==> config.mk <==
export PLATFORM = ihp-sg13g2
export DESIGN_NAME = muldiv_hilo
export DESIGN_NICKNAME = d
export VERILOG_FILES = /design/src/rtl/muldiv_pkg.sv /design/src/rtl/muldiv_step.sv /design/src/rtl/muldiv_hilo.sv
export SDC_FILE = /design/constraint.sdc
export NUM_CORES = 1
export LEC_CHECK = 0
export ABC_CLOCK_PERIOD_IN_PS = 2300
export BUFFER_PORTS_ARGS = -buffer_cell sg13g2_buf_2
export CORE_MARGIN = 20
export CORE_UTILIZATION = 35
export DETAILED_ROUTE_END_ITERATION = 8
export PLACE_DENSITY = 0.55
export SYNTH_ARGS = -nofsm -noshare
export SYNTH_HDL_FRONTEND = slang
export SYNTH_SLANG_ARGS = --single-unit
==> constraint.sdc <==
create_clock -name clk_cpu -period 2.3 [get_ports clk_cpu]
set_input_delay 0.345 -clock clk_cpu [delete_from_list [all_inputs] [get_ports clk_cpu]]
set_output_delay 0.345 -clock clk_cpu [all_outputs]
set_load 0.005 [all_outputs]
==> src/rtl/muldiv_pkg.sv <==
// rtl/muldiv_pkg.sv - shared types and constants for the muldiv_hilo unit
//
// Purpose: op encoding, FSM state encoding, iteration count and counter
// width helper shared by muldiv_hilo and muldiv_step.
// Ports: none (package).
// Configuration: MULDIV_ABORT_EN (see muldiv_hilo) does not affect this file.

package muldiv_pkg;

  // Default operand width; the top level may override it.
  localparam int MD_XLEN = 32;

  // One radix-2 step per operand bit.
  localparam int ITER_CNT = MD_XLEN;

  // Counter must be able to hold 0..ITER_CNT.
  function automatic int cnt_width(input int xlen);
    return $clog2(xlen + 1);
  endfunction

  localparam int CNT_W = cnt_width(ITER_CNT);

  typedef enum logic [2:0] {
    MD_MULT  = 3'd0,
    MD_MULTU = 3'd1,
    MD_DIV   = 3'd2,
    MD_DIVU  = 3'd3,
    MD_MTHI  = 3'd4,
    MD_MTLO  = 3'd5
  } md_op_e;

  typedef enum logic [1:0] {
    ST_IDLE  = 2'd0,
    ST_ITER  = 2'd1,
    ST_FIXUP = 2'd2
  } md_state_e;

  // MULT and DIV operate on two's-complement operands.
  function automatic logic op_is_signed(input logic [2:0] op);
    return (op == MD_MULT) || (op == MD_DIV);
  endfunction

endpackage

==> src/rtl/muldiv_step.sv <==
// rtl/muldiv_step.sv - one combinational shift-add / restoring-divide step
//
// Purpose: advances the 2*XLEN accumulator by one iteration.
//   multiply: acc = {partial_hi, multiplier_remaining}; adds the
//             multiplicand to the high half when acc[0]=1, then shifts right.
//   divide:   acc = {remainder, dividend_remaining/quotient}; shifts left
//             and subtracts the divisor from the remainder when it fits.
// Ports:
//   is_div_i  1        0 = multiply step, 1 = divide step
//   acc_i     2*XLEN   accumulator before the step
//   opnd_i    XLEN     multiplicand (mult) or divisor (div) magnitude
//   acc_o     2*XLEN   accumulator after the step (div: bit 0 left at 0)
//   q_bit_o   1        quotient bit produced by a divide step (0 for mult)

module muldiv_step #(
  parameter int XLEN = 32
) (
  input  logic              is_div_i,
  input  logic [2*XLEN-1:0] acc_i,
  input  logic [XLEN-1:0]   opnd_i,
  output logic [2*XLEN-1:0] acc_o,
  output logic              q_bit_o
);

  logic [XLEN:0]   add_sum;
  logic [2*XLEN:0] shl;
  logic [XLEN:0]   trial;

  always_comb begin
    // The add keeps its carry so the right shift loses nothing.
    add_sum = {1'b0, acc_i[2*XLEN-1:XLEN]} + (acc_i[0] ? {1'b0, opnd_i} : '0);

    // Shifted remainder needs XLEN+1 bits; bit XLEN of the trial
    // difference is the borrow that says the divisor did not fit.
    shl   = {acc_i, 1'b0};
    trial = shl[2*XLEN:XLEN] - {1'b0, opnd_i};

    acc_o   = '0;
    q_bit_o = 1'b0;
    if (is_div_i) begin
      if (!trial[XLEN]) begin
        q_bit_o = 1'b1;
        acc_o   = {trial[XLEN-1:0], shl[XLEN-1:0]};
      end else begin
        acc_o   = shl[2*XLEN-1:0];
      end
    end else begin
      acc_o = {add_sum, acc_i[XLEN-1:1]};
    end
  end

endmodule

==> src/rtl/muldiv_hilo.sv <==
// rtl/muldiv_hilo.sv - multi-cycle multiply/divide unit owning HI/LO
//
// Purpose: accepts MULT/MULTU/DIV/DIVU/MTHI/MTLO, iterates one bit per cycle
// and writes {HI,LO}. Start edge, 32 ITER edges, one FIXUP edge; result,
// done pulse and busy=0 all appear in the cycle after FIXUP.
// Ports:
//   clk_cpu  in   1       CPU clock
//   reset    in   1       synchronous active-high reset
//   start    in   1       op request, honoured only when busy=0
//   op       in   3       0 MULT,1 MULTU,2 DIV,3 DIVU,4 MTHI,5 MTLO (6,7 ignored)
//   src_rs   in   XLEN    dividend / multiplicand / MT source
//   src_rt   in   XLEN    divisor / multiplier
//   busy     out  1       iteration in progress
//   done     out  1       one-cycle pulse when mult/div writes HI/LO
//   hilo_q   out  2*XLEN  {HI,LO}
//   abort    in   1       only with MULDIV_ABORT_EN: drop the iteration
// Configuration: define MULDIV_ABORT_EN to add the abort port.

module muldiv_hilo
  import muldiv_pkg::*;
#(
  parameter int                XLEN     = MD_XLEN,
  parameter logic [2*XLEN-1:0] HILO_RST = '0
) (
  input  logic              clk_cpu,
  input  logic              reset,
  input  logic              start,
  input  logic [2:0]        op,
  input  logic [XLEN-1:0]   src_rs,
  input  logic [XLEN-1:0]   src_rt,
  output logic              busy,
  output logic              done,
  output logic [2*XLEN-1:0] hilo_q
`ifdef MULDIV_ABORT_EN
  ,
  input  logic              abort
`endif
);

  localparam int CW = cnt_width(XLEN);

  md_state_e         state_q, state_d;
  logic [CW-1:0]     cnt_q, cnt_d;
  logic [2*XLEN-1:0] acc_q, acc_d;
  logic [XLEN-1:0]   opnd_q, opnd_d;
  logic              is_div_q, is_div_d;
  logic              neg_q, neg_d;          // product / quotient negative
  logic              rem_neg_q, rem_neg_d;  // remainder negative
  logic              div0_q, div0_d;
  logic              done_q, done_d;
  logic [2*XLEN-1:0] hilo_d;

  logic              abort_w;
  logic              sgn;
  logic              rs_neg, rt_neg;
  logic [XLEN-1:0]   rs_mag, rt_mag;
  logic [2*XLEN-1:0] step_acc;
  logic              step_qbit;
  logic [2*XLEN-1:0] prod_s;
  logic [XLEN-1:0]   quo_s, rem_s;
  logic [2*XLEN-1:0] fix_res;

`ifdef MULDIV_ABORT_EN
  assign abort_w = abort;
`else
  assign abort_w = 1'b0;
`endif

  assign busy = (state_q != ST_IDLE);
  assign done = done_q;

  // Operand preparation: signed ops iterate on magnitudes.
  assign sgn    = op_is_signed(op);
  assign rs_neg = sgn & src_rs[XLEN-1];
  assign rt_neg = sgn & src_rt[XLEN-1];
  assign rs_mag = rs_neg ? -src_rs : src_rs;
  assign rt_mag = rt_neg ? -src_rt : src_rt;

  muldiv_step #(
    .XLEN (XLEN)
  ) u_step (
    .is_div_i (is_div_q),
    .acc_i    (acc_q),
    .opnd_i   (opnd_q),
    .acc_o    (step_acc),
    .q_bit_o  (step_qbit)
  );

  // Sign fixup. A most-negative magnitude negates to itself, which gives
  // the required 0x80000000 quotient for 0x80000000 / -1 without a special case.
  // Divide by zero iterates naturally to remainder = |rs| (so HI = rs after
  // sign fixup); only LO needs forcing to all ones.
  assign prod_s  = neg_q ? -acc_q : acc_q;
  assign quo_s   = div0_q ? '1 : (neg_q ? -acc_q[XLEN-1:0] : acc_q[XLEN-1:0]);
  assign rem_s   = rem_neg_q ? -acc_q[2*XLEN-1:XLEN] : acc_q[2*XLEN-1:XLEN];
  assign fix_res = is_div_q ? {rem_s, quo_s} : prod_s;

  always_comb begin
    state_d   = state_q;
    cnt_d     = cnt_q;
    acc_d     = acc_q;
    opnd_d    = opnd_q;
    is_div_d  = is_div_q;
    neg_d     = neg_q;
    rem_neg_d = rem_neg_q;
    div0_d    = div0_q;
    done_d    = 1'b0;
    hilo_d    = hilo_q;

    case (state_q)
      ST_IDLE: begin
        if (start) begin
          case (op)
            MD_MTHI: hilo_d[2*XLEN-1:XLEN] = src_rs;
            MD_MTLO: hilo_d[XLEN-1:0]      = src_rs;
            MD_MULT, MD_MULTU: begin
              state_d   = ST_ITER;
              cnt_d     = '0;
              is_div_d  = 1'b0;
              acc_d     = {{XLEN{1'b0}}, rt_mag};
              opnd_d    = rs_mag;
              neg_d     = rs_neg ^ rt_neg;
              rem_neg_d = 1'b0;
              div0_d    = 1'b0;
            end
            MD_DIV, MD_DIVU: begin
              state_d   = ST_ITER;
              cnt_d     = '0;
              is_div_d  = 1'b1;
              acc_d     = {{XLEN{1'b0}}, rs_mag};
              opnd_d    = rt_mag;
              neg_d     = rs_neg ^ rt_neg;
              rem_neg_d = rs_neg;
              div0_d    = (src_rt == '0);
            end
            default: ;
          endcase
        end
      end
      ST_ITER: begin
        // The step leaves bit 0 clear on divide; the quotient bit lands there.
        acc_d = is_div_q ? {step_acc[2*XLEN-1:1], step_qbit} : step_acc;
        cnt_d = cnt_q + 1'b1;
        if (cnt_q == CW'(XLEN - 1)) begin
          state_d = ST_FIXUP;
        end
      end
      ST_FIXUP: begin
        hilo_d  = fix_res;
        done_d  = 1'b1;
        state_d = ST_IDLE;
      end
      default: state_d = ST_IDLE;
    endcase

    // Flush: drop the operation without touching HI/LO.
    if (abort_w && (state_q != ST_IDLE)) begin
      state_d = ST_IDLE;
      hilo_d  = hilo_q;
      done_d  = 1'b0;
    end
  end

  always_ff @(posedge clk_cpu) begin
    if (reset) begin
      state_q   <= ST_IDLE;
      cnt_q     <= '0;
      acc_q     <= '0;
      opnd_q    <= '0;
      is_div_q  <= 1'b0;
      neg_q     <= 1'b0;
      rem_neg_q <= 1'b0;
      div0_q    <= 1'b0;
      done_q    <= 1'b0;
      hilo_q    <= HILO_RST;
    end else begin
      state_q   <= state_d;
      cnt_q     <= cnt_d;
      acc_q     <= acc_d;
      opnd_q    <= opnd_d;
      is_div_q  <= is_div_d;
      neg_q     <= neg_d;
      rem_neg_q <= rem_neg_d;
      div0_q    <= div0_d;
      done_q    <= done_d;
      hilo_q    <= hilo_d;
    end
  end

endmodule

==> metrics.csv, run 1 <==
stage,metric,value,unit
placed_design,post-place instance area,0.03466,mm2
floorplan,Tap Count,0,
critical_path,Worst EP required,2490,ps
cts,CTS Buffer Depth,3,
job,maximum capacitance violations,0,
cts,CTS H-tree depth,5,
sta,max-fanout violation count,1,
cells_and_area,n_diodes,0,
floorplan,Initial Util,0.3576,
synthesis,library cells used by synthesis,37,
drt,DRC viols,0,
floorplan,die area,0.1134,mm2
global_route,vias in the first global route,18420,
floorplan,die height,336.8,um
critical_path,crit-path leading delay family,simple AND/OR/NAND/NOR gates,
sta,Max Clk Rate,410.5,MHz
synthesis,Synth warnings,1,
placed_design,Cell Count Post-Placement,2967,
drt,First DRT Iteration DRCs,1458,
critical_path,CP arrival,2620,ps
power_and_ir_drop,Leak Pwr,3178,nW
cells_and_area,final instance area,0.03836,mm2
placed_design,PortBufs,135,
drt,Metal3 WL post-DR,42300,um
sta,worst hold slack,286.3,ps
critical_path,crit end category,flip-flop,
critical_path,critical path type,flip-flop to flip-flop,
cells_and_area,share of cells above drive strength 1,0.1279,
global_route,largest net degree at the start of global routing,17,
sta,RSZ-0062 raised after global routing,yes,
drt,Metal2 WL,45160,um
global_route,antenna violations before repair,0,
cts,Num CTS Buffers,49,
power_and_ir_drop,Final Power,10.56,mW
placed_design,GP Congestion,0.5255,
drt,post-DR vias/cell,6.173,
sta,setup ws final,-135.8,ps
status,outcome,"complete, but fails checks",
critical_path,CP max FO,2,
critical_path,Worst path slowest cell,nor4_2,
sta,final setup fails,20,
drt,Vias,19210,
cells_and_area,P&R area growth vs syn,24.42,%
sta,Final Cycle Share,1.059,
sta,skew final,20.48,ps
floorplan,chip width,336.8,um
cts,CTS tree,done,
cts,Root Driver,buf_16,
drt,post-detailed-route count of antenna-violating nets,0,
critical_path,number of buffers and inverters on the critical path,5,
sta,Slew headroom,0.7905,
synthesis,post-synthesis instance total,2483,
global_route,GRT Util Overall,0.1064,
drt,Metal4 WL post-DR,5777,um
sta,"Slew Viols, Final",0,
synthesis,"Seq/Total Area, Yosys",0.2749,
drt,detailed-route wire length,93280,um
sta,Slew @ Worst Pin,525.2,ps
global_route,remaining global-route overflow,0,
drt,Pre-Repair DR Iteration Count,7,
synthesis,Avg Inst Size Synth,12.42,um2
cells_and_area,nets,3171,
global_route,first-pass GRT wire length,136400,um
synthesis,Seq cells post-synth,173,
cells_and_area,"commonest cells after routing, fill and taps aside","buf_1 (474), o21ai_1 (240), nand2_1 (231), nor2_1 (227), buf_2 (212)",
power_and_ir_drop,Worst VDD drop,6.947,mV
cells_and_area,Non-Filler Instances,3112,
cts,latest clock arrival within the worst-skew pair,320,ps
floorplan,Top Ports,136,
sta,Tmin final,2436,ps
critical_path,crit path cell chain,"nor4_2, nand4_1, buf_1, nor4_2, nand4_1, buf_2, buf_1, or4_1, buf_4, a21oi_2, nand2_2, nor4_2, nand3_1, buf_1, nand2_1, xnor2_1, nor2_1, nor3_1",
placed_design,DP Worst Slack,-152.1,ps
cts,Clock Pin Slew Worst Setup and Hold Paths,20,ps
critical_path,Max stage delay on crit path,210,ps
min_path,HP Class,flip-flop to flip-flop,
cells_and_area,"most common cell after layout, fill and taps aside",buf_1,
synthesis,Main synth FF type,dfrbpq_1,
sta,Final Hold Fails,0,
drt,Top Metal Used,Metal5,
cts,clk sinks,173,
synthesis,Syn Std Cell Area,0.03083,mm2
critical_path,crit start category,flip-flop,
floorplan,floorplan row count,77,
power_and_ir_drop,pwr/cell area,275.4,mW/mm2
floorplan,core area,0.08620,mm2
status,failing checks,"fanout limit, setup timing",
placed_design,DP HPWL,75870,um
drt,Wirelength per Cell,29.98,um
==> layout make-up <==
cell class	count	area [um2]
clock buffers	49	2223
clock inverters	13	70.76
fillers	5446	47840
inverters	98	540.7
multi-input cells	1876	19370
flip-flops and latches	173	8484
tie cells	173	1256
repair buffers	730	6408
==> registers in the layout, summed over array words and instances (netlist names) <==
| name | count |
|---|---|
| hilo_q | 64 |
| state_q | 2 |
| rem_neg_q | 1 |
| div0_q | 1 |
| neg_q | 1 |
| acc_q | 64 |
| cnt_q | 6 |
| done | 1 |
| is_div_q | 1 |
| opnd_q | 32 |
==> power breakdown <==
part | total (mW) | switching [mW] | internal [mW]
logic | 1.83 | 1.06 | 0.770
clock network | 4.39 | 1.29 | 3.10
registers | 4.34 | 0.0925 | 4.25
==> worst reg2reg max path, stage delays in order (launching register included) <==
cell and delay, ps:
dfrbpq_2 190, nor4_2 210, nand4_1 180, buf_1 110, nor4_2 150, nand4_1 170
buf_2 120, buf_1 70, or4_1 160, buf_4 100, a21oi_2 100, nand2_2 100
nor4_2 130, nand3_1 140, buf_1 100, nand2_1 50, xnor2_1 100, nor2_1 50
nor3_1 80
==> path summary, 6_finish.rpt <==
check                           slack [ps]          to     start  cells after the start
worst min-delay path                   290  state_q[1]  cnt_q[5]                      1
worst max register to register        -140  hilo_q[62]  acc_q[0]                     18
worst min register to register         290  state_q[1]  cnt_q[5]                      1
worst max-delay path                  -140  hilo_q[62]  acc_q[0]                     18
==> routing by layer <==
metal | GRT usage | vias to the layer above
Metal5 | 0 | -
Metal3 | 0.1757 | 806
Metal4 | 0.004201 | 18
Metal1 | - | 9560
Metal2 | 0.2537 | 8825
==> Yosys cell counts, types with 2 or more instances <==
master    count  area share
inv_1        95       0.017
or3_1         8      0.0033
buf_4        18      0.0085
a22oi_1      83       0.029
o21ai_1     240       0.071
buf_2        42       0.012
a21oi_1     211       0.062
nor2b_2       2     0.00082
nor3_1       64       0.019
mux2_1       68       0.040
dfrbpq_1    173        0.27
nor4_1       20      0.0071
nand2b_1     85       0.025
nor2b_1      55       0.016
buf_8         7      0.0054
nor4_2        6      0.0042
nor2_1      248       0.058
nand3_1      66       0.019
nand4_1      23      0.0081
and3_1       18      0.0074
a21o_1       30       0.012
or2_1        40       0.012
buf_1       267       0.063
and2_1       44       0.013
nand2_1     239       0.056
xnor2_1     154       0.073
inv_2         3     0.00071
xor2_1       77       0.036
a221oi_1     64       0.030
nand3b_1     10      0.0041
or4_1        13      0.0061
and4_1        5      0.0024
==> per-stage QoR <==
step | setup TNS, ps | utilization
4_1_cts | -738.3 | 0.4340
5_1_grt | -10610 | 0.4450
6_report | -1143 | 0.4450
2_1_floorplan | 0 | -
3_3_place_gp | -2027 | 0.4021
3_5_place_dp | -2990 | 0.4021
==> repair_timing <==
item,CTS,global route
setup buffers,39,57
endpoints found under the setup margin,45,76
resized for setup,39,98
pin swaps,44,104
hold buffers,0,0
endpoints found under the hold margin,0,0
==> kinds of logic (layout without fill, tap and decap cells) <==
group | count (synthesis) | in the layout | share of synthesized area
multiplexers | 68 | 68 | 0.04003
buffers and inverters | 433 | 890 | 0.1080
XOR/XNOR | 231 | 231 | 0.1088
other | 1 | 173 | 0.0002354
AND/OR/NAND/NOR | 948 | 948 | 0.2631
flip-flops | 173 | 173 | 0.2749
AO/OA/AOI/OAI | 629 | 629 | 0.2049
Power figures use the tool's default switching activity.
==> run 2, diff against run 1 <==
Settings changed: SYNTH_HIERARCHICAL set to 1.
==> metrics.csv, run 2 <==
stage,metric,value,unit,change
floorplan,Tap Count,0,,unchanged
global_route,remaining global-route overflow,0,,unchanged
placed_design,DP HPWL,86000,um,+13%
synthesis,Synth area leaders,"dfrbpq_1 (27%), o21ai_1 (7.9%), a21oi_1 (5.6%)",,
sta,skew final,19.47,ps,-1.008 ps
sta,"Slew Viols, Final",0,,unchanged
synthesis,cell taking the most area after synthesis,dfrbpq_1,,
synthesis,"top cells by count, synth","o21ai_1 (278), buf_1 (227), nor2_1 (210), nand2_1 (196), a21oi_1 (195)",,
cts,Root Driver,buf_16,,
cells_and_area,"commonest cells after routing, fill and taps aside","buf_1 (540), o21ai_1 (278), nor2_1 (209), nand2_1 (192), buf_2 (191)",,
cells_and_area,register area,0.008488,mm2,about the same
placed_design,post-place instance area,0.03667,mm2,+5.8%
min_path,Hold Startpoint,reset,,
drt,Pre-Repair DR Iteration Count,5,,-2
min_path,hold path depth,2,,+1
synthesis,library cells used by synthesis,39,,+5.4%
floorplan,floorplan row count,79,,+2.6%
drt,Metal4 WL post-DR,7236,um,+25%
min_path,HP Class,primary input to flip-flop,,
critical_path,crit end category,flip-flop,,
power_and_ir_drop,Worst VDD drop,8.424,mV,+21%
min_path,Worst Hold End,rem_neg_q,,
cells_and_area,final instance area,0.04021,mm2,+4.8%
critical_path,CP max FO,8,,+6
floorplan,chip width,341.7,um,+1.5%
cells_and_area,n_diodes,0,,unchanged
cells_and_area,share of cells above drive strength 1,0.1038,,-0.02409
sta,setup tns final,-12260,ps,-11110 ps
drt,Vias,21500,,+12%
synthesis,Synth warnings,4,,+3
sta,Slew headroom,0.7821,,-0.008424
critical_path,reg2reg end,acc_q[58],,
global_route,vias in the first global route,20610,,+12%
floorplan,core area,0.09002,mm2,+4.4%
floorplan,die area,0.1168,mm2,+2.9%
sta,max-fanout violation count,1,,unchanged
drt,First DRT Iteration DRCs,1605,,+10%
floorplan,Initial Util,0.3539,,-0.003731
cells_and_area,Filler Cell Count,5686,,+4.4%
critical_path,FF-to-FF path depth,21,,+3
cells_and_area,multi-input logic area,0.02072,mm2,+6.9%
sta,RSZ-0062 raised after global routing,yes,,
synthesis,post-synthesis instance total,2537,,+2.2%
drt,Metal2 WL,50460,um,+12%
cts,CTS Buffer Depth,3,,unchanged
synthesis,Yosys top cell area share,0.2661,,-0.008881
global_route,antenna violations before repair,0,,unchanged
power_and_ir_drop,Final Power,10.40,mW,-1.6%
synthesis,cell with the most instances after synthesis,o21ai_1,,
global_route,largest net degree at the start of global routing,17,,unchanged
job,maximum capacitance violations,0,,unchanged
cts,Num CTS Buffers,49,,unchanged
sta,Max Clk Rate,364.7,MHz,-11%
sta,final setup fails,33,,+65%
sta,Final Hold Fails,0,,unchanged
cts,Clock Pin Slew Worst Setup and Hold Paths,30,ps,about the same
drt,Wirelength per Cell,31.76,um,+5.9%
synthesis,Syn Std Cell Area,0.03186,mm2,+3.3%
synthesis,Avg Inst Size Synth,12.56,um2,+1.1%
drt,post-detailed-route count of antenna-violating nets,0,,unchanged
critical_path,"reg-to-reg slack, setup",-440,ps,-310 ps
drt,detailed-route wire length,104300,um,+12%
drt,post-DR vias/cell,6.544,,+6.0%
cts,CTS tree,done,,
power_and_ir_drop,Leak Pwr,3307,nW,+4.1%
placed_design,DP Worst Slack,-627.5,ps,-475.5 ps
floorplan,Top Ports,136,,unchanged
sta,Slew @ Worst Pin,546.3,ps,+21.12 ps
floorplan,die height,341.7,um,+1.5%
global_route,GRT Util Overall,0.1136,,+0.007143
critical_path,reg2reg start,acc_q[31],,
cells_and_area,largest registers,"acc_q (64), hilo_q (64), opnd_q (32)",,
sta,worst hold slack,287.0,ps,+0.6740 ps
drt,DRC viols,0,,unchanged
cts,clk sinks,173,,unchanged
drt,Metal3 WL post-DR,46510,um,+9.9%
status,outcome,"complete, but fails checks",,
sta,Final Cycle Share,1.192,,+0.1330
critical_path,crit start category,flip-flop,,
cts,CTS hold repair buffers,0,,unchanged
critical_path,critical path type,flip-flop to flip-flop,,
sta,Tmin final,2742,ps,+305.9 ps
synthesis,"Seq/Total Area, Yosys",0.2661,,-0.008881
cts,CTS H-tree depth,5,,unchanged
cts,latest clock arrival within the worst-skew pair,310,ps,about the same
global_route,first-pass GRT wire length,152200,um,+12%
critical_path,Worst EP required,2480,ps,about the same
synthesis,Main synth FF type,dfrbpq_1,,
power_and_ir_drop,pwr/cell area,258.5,mW/mm2,-6.1%
synthesis,Seq cells post-synth,173,,unchanged
cells_and_area,"most common cell after layout, fill and taps aside",buf_1,,
status,failing checks,"fanout limit, setup timing",,
cells_and_area,P&R area growth vs syn,26.22,%,
critical_path,CP arrival,2920,ps,+300 ps
placed_design,PortBufs,135,,unchanged
sta,setup ws final,-441.7,ps,-305.9 ps
cells_and_area,nets,3343,,+5.4%
placed_design,GP Congestion,0.5633,,+7.2%
-- run 2: worst max-delay path: stages, from the launching register on --
cell,delay [ps]
dfrbpq_2,180
nand2b_2,130
o21ai_1,120
buf_2,120
a221oi_1,120
or4_1,250
and3_2,140
o21ai_1,160
a21oi_2,110
a221oi_1,160
buf_2,120
or4_1,90
buf_1,80
a21o_1,140
nand2_2,120
buf_8,120
buf_16,80
buf_8,70
nand4_1,50
and4_1,160
a22oi_1,70
inv_1,50
-- run 2: what timing repair did --
item | CTS | global route
setup buffers | 64 | 25
pin swaps | 39 | 62
setup endpoints to repair | 33 | 33
gates resized for setup | 47 | 67
gates cloned | 0 | 0
-- run 2: worst max path at each step --
| stage | to | depth (start not counted) | from | slack [ps] |
|---|---|---|---|---|
| global route | acc_q[58] | 21 | acc_q[32] | -580 |
| global placement | acc_q[58] | 19 | acc_q[31] | -460 |
| CTS | acc_q[49] | 20 | acc_q[31] | -410 |
| floorplan | acc_q[0] | 22 | acc_q[31] | -180 |
| finish | acc_q[58] | 21 | acc_q[31] | -440 |
| detailed placement | acc_q[58] | 20 | acc_q[32] | -630 |
-- run 2: cell families (layout without fill, tap and decap cells) --
logic type | count (synthesis) | in the layout | synth area share
simple gates | 1017 | 1017 | 0.2892
mux | 92 | 92 | 0.05240
compound gates | 666 | 666 | 0.2116
buf+inv | 389 | 965 | 0.08983
flops | 173 | 173 | 0.2661
other cells | 1 | 173 | 0.0002278
xor+xnor | 199 | 199 | 0.09068
-- run 2: where the power goes --
group          internal [mW]  switching [mW]
registers               4.24           0.108
logic                  0.670           0.994
clock network           3.11            1.27
-- run 2: routing by layer --
metal   part of all wire  up-vias  GRT usage
Metal1                 -    10390          -
Metal2              0.48    10100     0.2749
Metal4             0.069       18   0.005838
Metal3              0.45      991     0.1832
Metal5            0.0012        -          0
-- run 2: metrics by stage --
stage / instances / utilization
floorplan: 2709 / -
global placement: 3150 / 0.4072
detailed placement: 3152 / 0.4074
CTS: 3277 / 0.4412
global route: 3285 / 0.4467
finish: 3285 / 0.4467
-- run 2: area by class of cell --
type,instances,area share
Inverter,126,0.01710
Tie cell,173,0.03122
Clock buffer,50,0.05546
Multi-Input combinational cell,1974,0.5152
Sequential cell,173,0.2111
Clock inverter,13,0.001760
Timing Repair Buffer,776,0.1682
==> run 3, diff against run 2 <==
Settings changed: CORE_ASPECT_RATIO set to 1.2, REMOVE_ABC_BUFFERS set to 1.
==> metrics.csv, run 3 (synthesized netlist as in run 2, its figures left out) <==
stage,metric,value,unit,change
status,outcome,"complete, but fails checks",,
status,failing checks,"fanout limit, setup timing",,
global_route,largest net degree at the start of global routing,17,,unchanged
critical_path,Worst path slowest cell,or3_1,,
placed_design,Cell Count Post-Placement,3191,,+1.2%
critical_path,critical path type,flip-flop to flip-flop,,
floorplan,die area,0.1169,mm2,about the same
placed_design,DP HPWL,84590,um,-1.6%
cells_and_area,"most common cell after layout, fill and taps aside",buf_1,,
sta,setup ws final,-404.2,ps,+37.52 ps
cells_and_area,share of cells above drive strength 1,0.1135,,+0.009674
cells_and_area,nets,3390,,+1.4%
cts,Clock Pin Slew Worst Setup and Hold Paths,20,ps,about the same
cells_and_area,register area,0.008497,mm2,+0.11%
sta,Tmin final,2704,ps,-37.52 ps
cts,CTS tree,done,,
cts,clk sinks,173,,unchanged
drt,post-detailed-route count of antenna-violating nets,0,,unchanged
sta,Final Hold Fails,0,,unchanged
sta,final setup fails,33,,unchanged
drt,post-DR vias/cell,6.529,,-0.23%
drt,Vias,21760,,+1.2%
drt,First DRT Iteration DRCs,1650,,+2.8%
floorplan,chip width,315.4,um,-7.7%
power_and_ir_drop,Leak Pwr,3233,nW,-2.2%
global_route,GRT Util Overall,0.1130,,-0.0006044
cells_and_area,"commonest cells after routing, fill and taps aside","buf_1 (560), o21ai_1 (278), buf_2 (210), nor2_1 (209), nand2_1 (194)",,
sta,Slew headroom,0.7686,,-0.01348
placed_design,GP Congestion,0.5502,,-2.3%
critical_path,CP max FO,7,,-1
cells_and_area,P&R area growth vs syn,27.87,%,
cells_and_area,largest registers,"acc_q (64), hilo_q (64), opnd_q (32)",,
power_and_ir_drop,Worst VDD drop,9.185,mV,+9.0%
cells_and_area,Non-Filler Instances,3332,,+1.4%
critical_path,Max stage delay on crit path,230,ps,-20 ps
job,maximum capacitance violations,0,,unchanged
global_route,vias in the first global route,20560,,-0.27%
sta,Slew @ Worst Pin,580.1,ps,+33.79 ps
sta,max-fanout violation count,1,,unchanged
floorplan,Tap Count,0,,unchanged
drt,Wirelength per Cell,31.13,um,-2.0%
power_and_ir_drop,pwr/cell area,256.0,mW/mm2,-0.99%
floorplan,Initial Util,0.3563,,+0.002399
sta,"Slew Viols, Final",0,,unchanged
placed_design,PortBufs,135,,unchanged
power_and_ir_drop,Final Power,10.43,mW,+0.30%
cells_and_area,Filler Cell Count,5658,,-0.49%
min_path,HP Class,flip-flop to flip-flop,,
floorplan,die height,370.5,um,+8.4%
cts,Num CTS Buffers,49,,unchanged
global_route,remaining global-route overflow,0,,unchanged
global_route,antenna violations before repair,0,,unchanged
cts,latest clock arrival within the worst-skew pair,320,ps,about the same
critical_path,crit path cell chain,"buf_2, inv_1, a221oi_1, or3_1, a221oi_1, buf_2, and3_2, o21ai_1, a21oi_2, a221oi_1, or4_1, buf_1, a21o_1, buf_2, buf_8, buf_8, nand3_1, nand3_1, nor4_2, a22oi_1, inv_1",,
critical_path,number of buffers and inverters on the critical path,8,,+1
sta,Max Clk Rate,369.8,MHz,+1.4%
critical_path,crit-path leading delay family,simple AND/OR/NAND/NOR gates,,
sta,skew final,27.30,ps,+7.825 ps
floorplan,core area,0.08941,mm2,-0.67%
sta,RSZ-0062 raised after global routing,yes,,
cts,CTS hold repair buffers,0,,unchanged
cts,Root Driver,buf_16,,
critical_path,CP arrival,2880,ps,-40 ps
global_route,first-pass GRT wire length,151600,um,-0.40%
cells_and_area,multi-input logic area,0.02076,mm2,+0.20%
floorplan,Top Ports,136,,unchanged
cts,CTS H-tree depth,5,,unchanged
critical_path,crit end category,flip-flop,,
sta,worst hold slack,291.9,ps,+4.892 ps
sta,Final Cycle Share,1.176,,-0.01631
cts,CTS Buffer Depth,3,,unchanged
drt,DRC viols,0,,unchanged
floorplan,floorplan row count,86,,+8.9%
drt,Pre-Repair DR Iteration Count,5,,unchanged
drt,detailed-route wire length,103700,um,-0.59%
critical_path,crit start category,flip-flop,,
critical_path,Worst EP required,2480,ps,about the same
## run 3: cell types whose count changed in the layout (fill, tap and decap cells not counted), sizes merged
cell	delta
antennanp	+1
buf	+46
## run 3: final timing paths
check                                   to  cells after the start  startpoint  slack (ps)
worst max register to register   acc_q[60]                     21   opnd_q[8]        -400
worst max-delay path             acc_q[60]                     21   opnd_q[8]        -400
worst min-delay path            state_q[1]                      1    cnt_q[5]         290
worst min register to register  state_q[1]                      1    cnt_q[5]         290
## run 3: cell type report
class / count / area share
multi-input cells: 1974 / 0.5095
clock buffers: 49 / 0.05456
clock inverters: 13 / 0.001737
tie cells: 173 / 0.03082
repair buffers: 823 / 0.1777
diodes: 1 / 0.0001336
inverters: 126 / 0.01697
flip-flops and latches: 173 / 0.2086
## run 3: through the flow
step	TNS [ps]	util	setup slack [ps]	area, um2
2_1_floorplan	-85160	-	-1505	30930
3_3_place_gp	-11900	0.4136	-440.4	36980
3_5_place_dp	-13330	0.4136	-479.3	36980
4_1_cts	-8698	0.4501	-310.1	40250
5_1_grt	-17670	0.4556	-593.8	40730
6_report	-10910	0.4556	-404.2	40740
## run 3: per-layer routing
metal | vias to the layer above | global-route usage | wire length (um)
Metal1 | 10490 | - | -
Metal2 | 10190 | 0.2703 | 50230
Metal3 | 1061 | 0.1826 | 45880
Metal4 | 11 | 0.007611 | 7538
Metal5 | - | 0 | 52
## run 3: where the power goes
part	total, mW	internal [mW]	switching, mW
combinational	1.66	0.702	0.962
sequential	4.36	4.24	0.115
clock	4.40	3.10	1.30
total	10.4	8.05	2.38
## run 3: what timing repair did
action	4_1_cts	5_1_grt
endpoints found under the setup margin	33	36
gates cloned	0	0
pin swaps	76	62
setup buffers	73	18
resized for setup	67	54
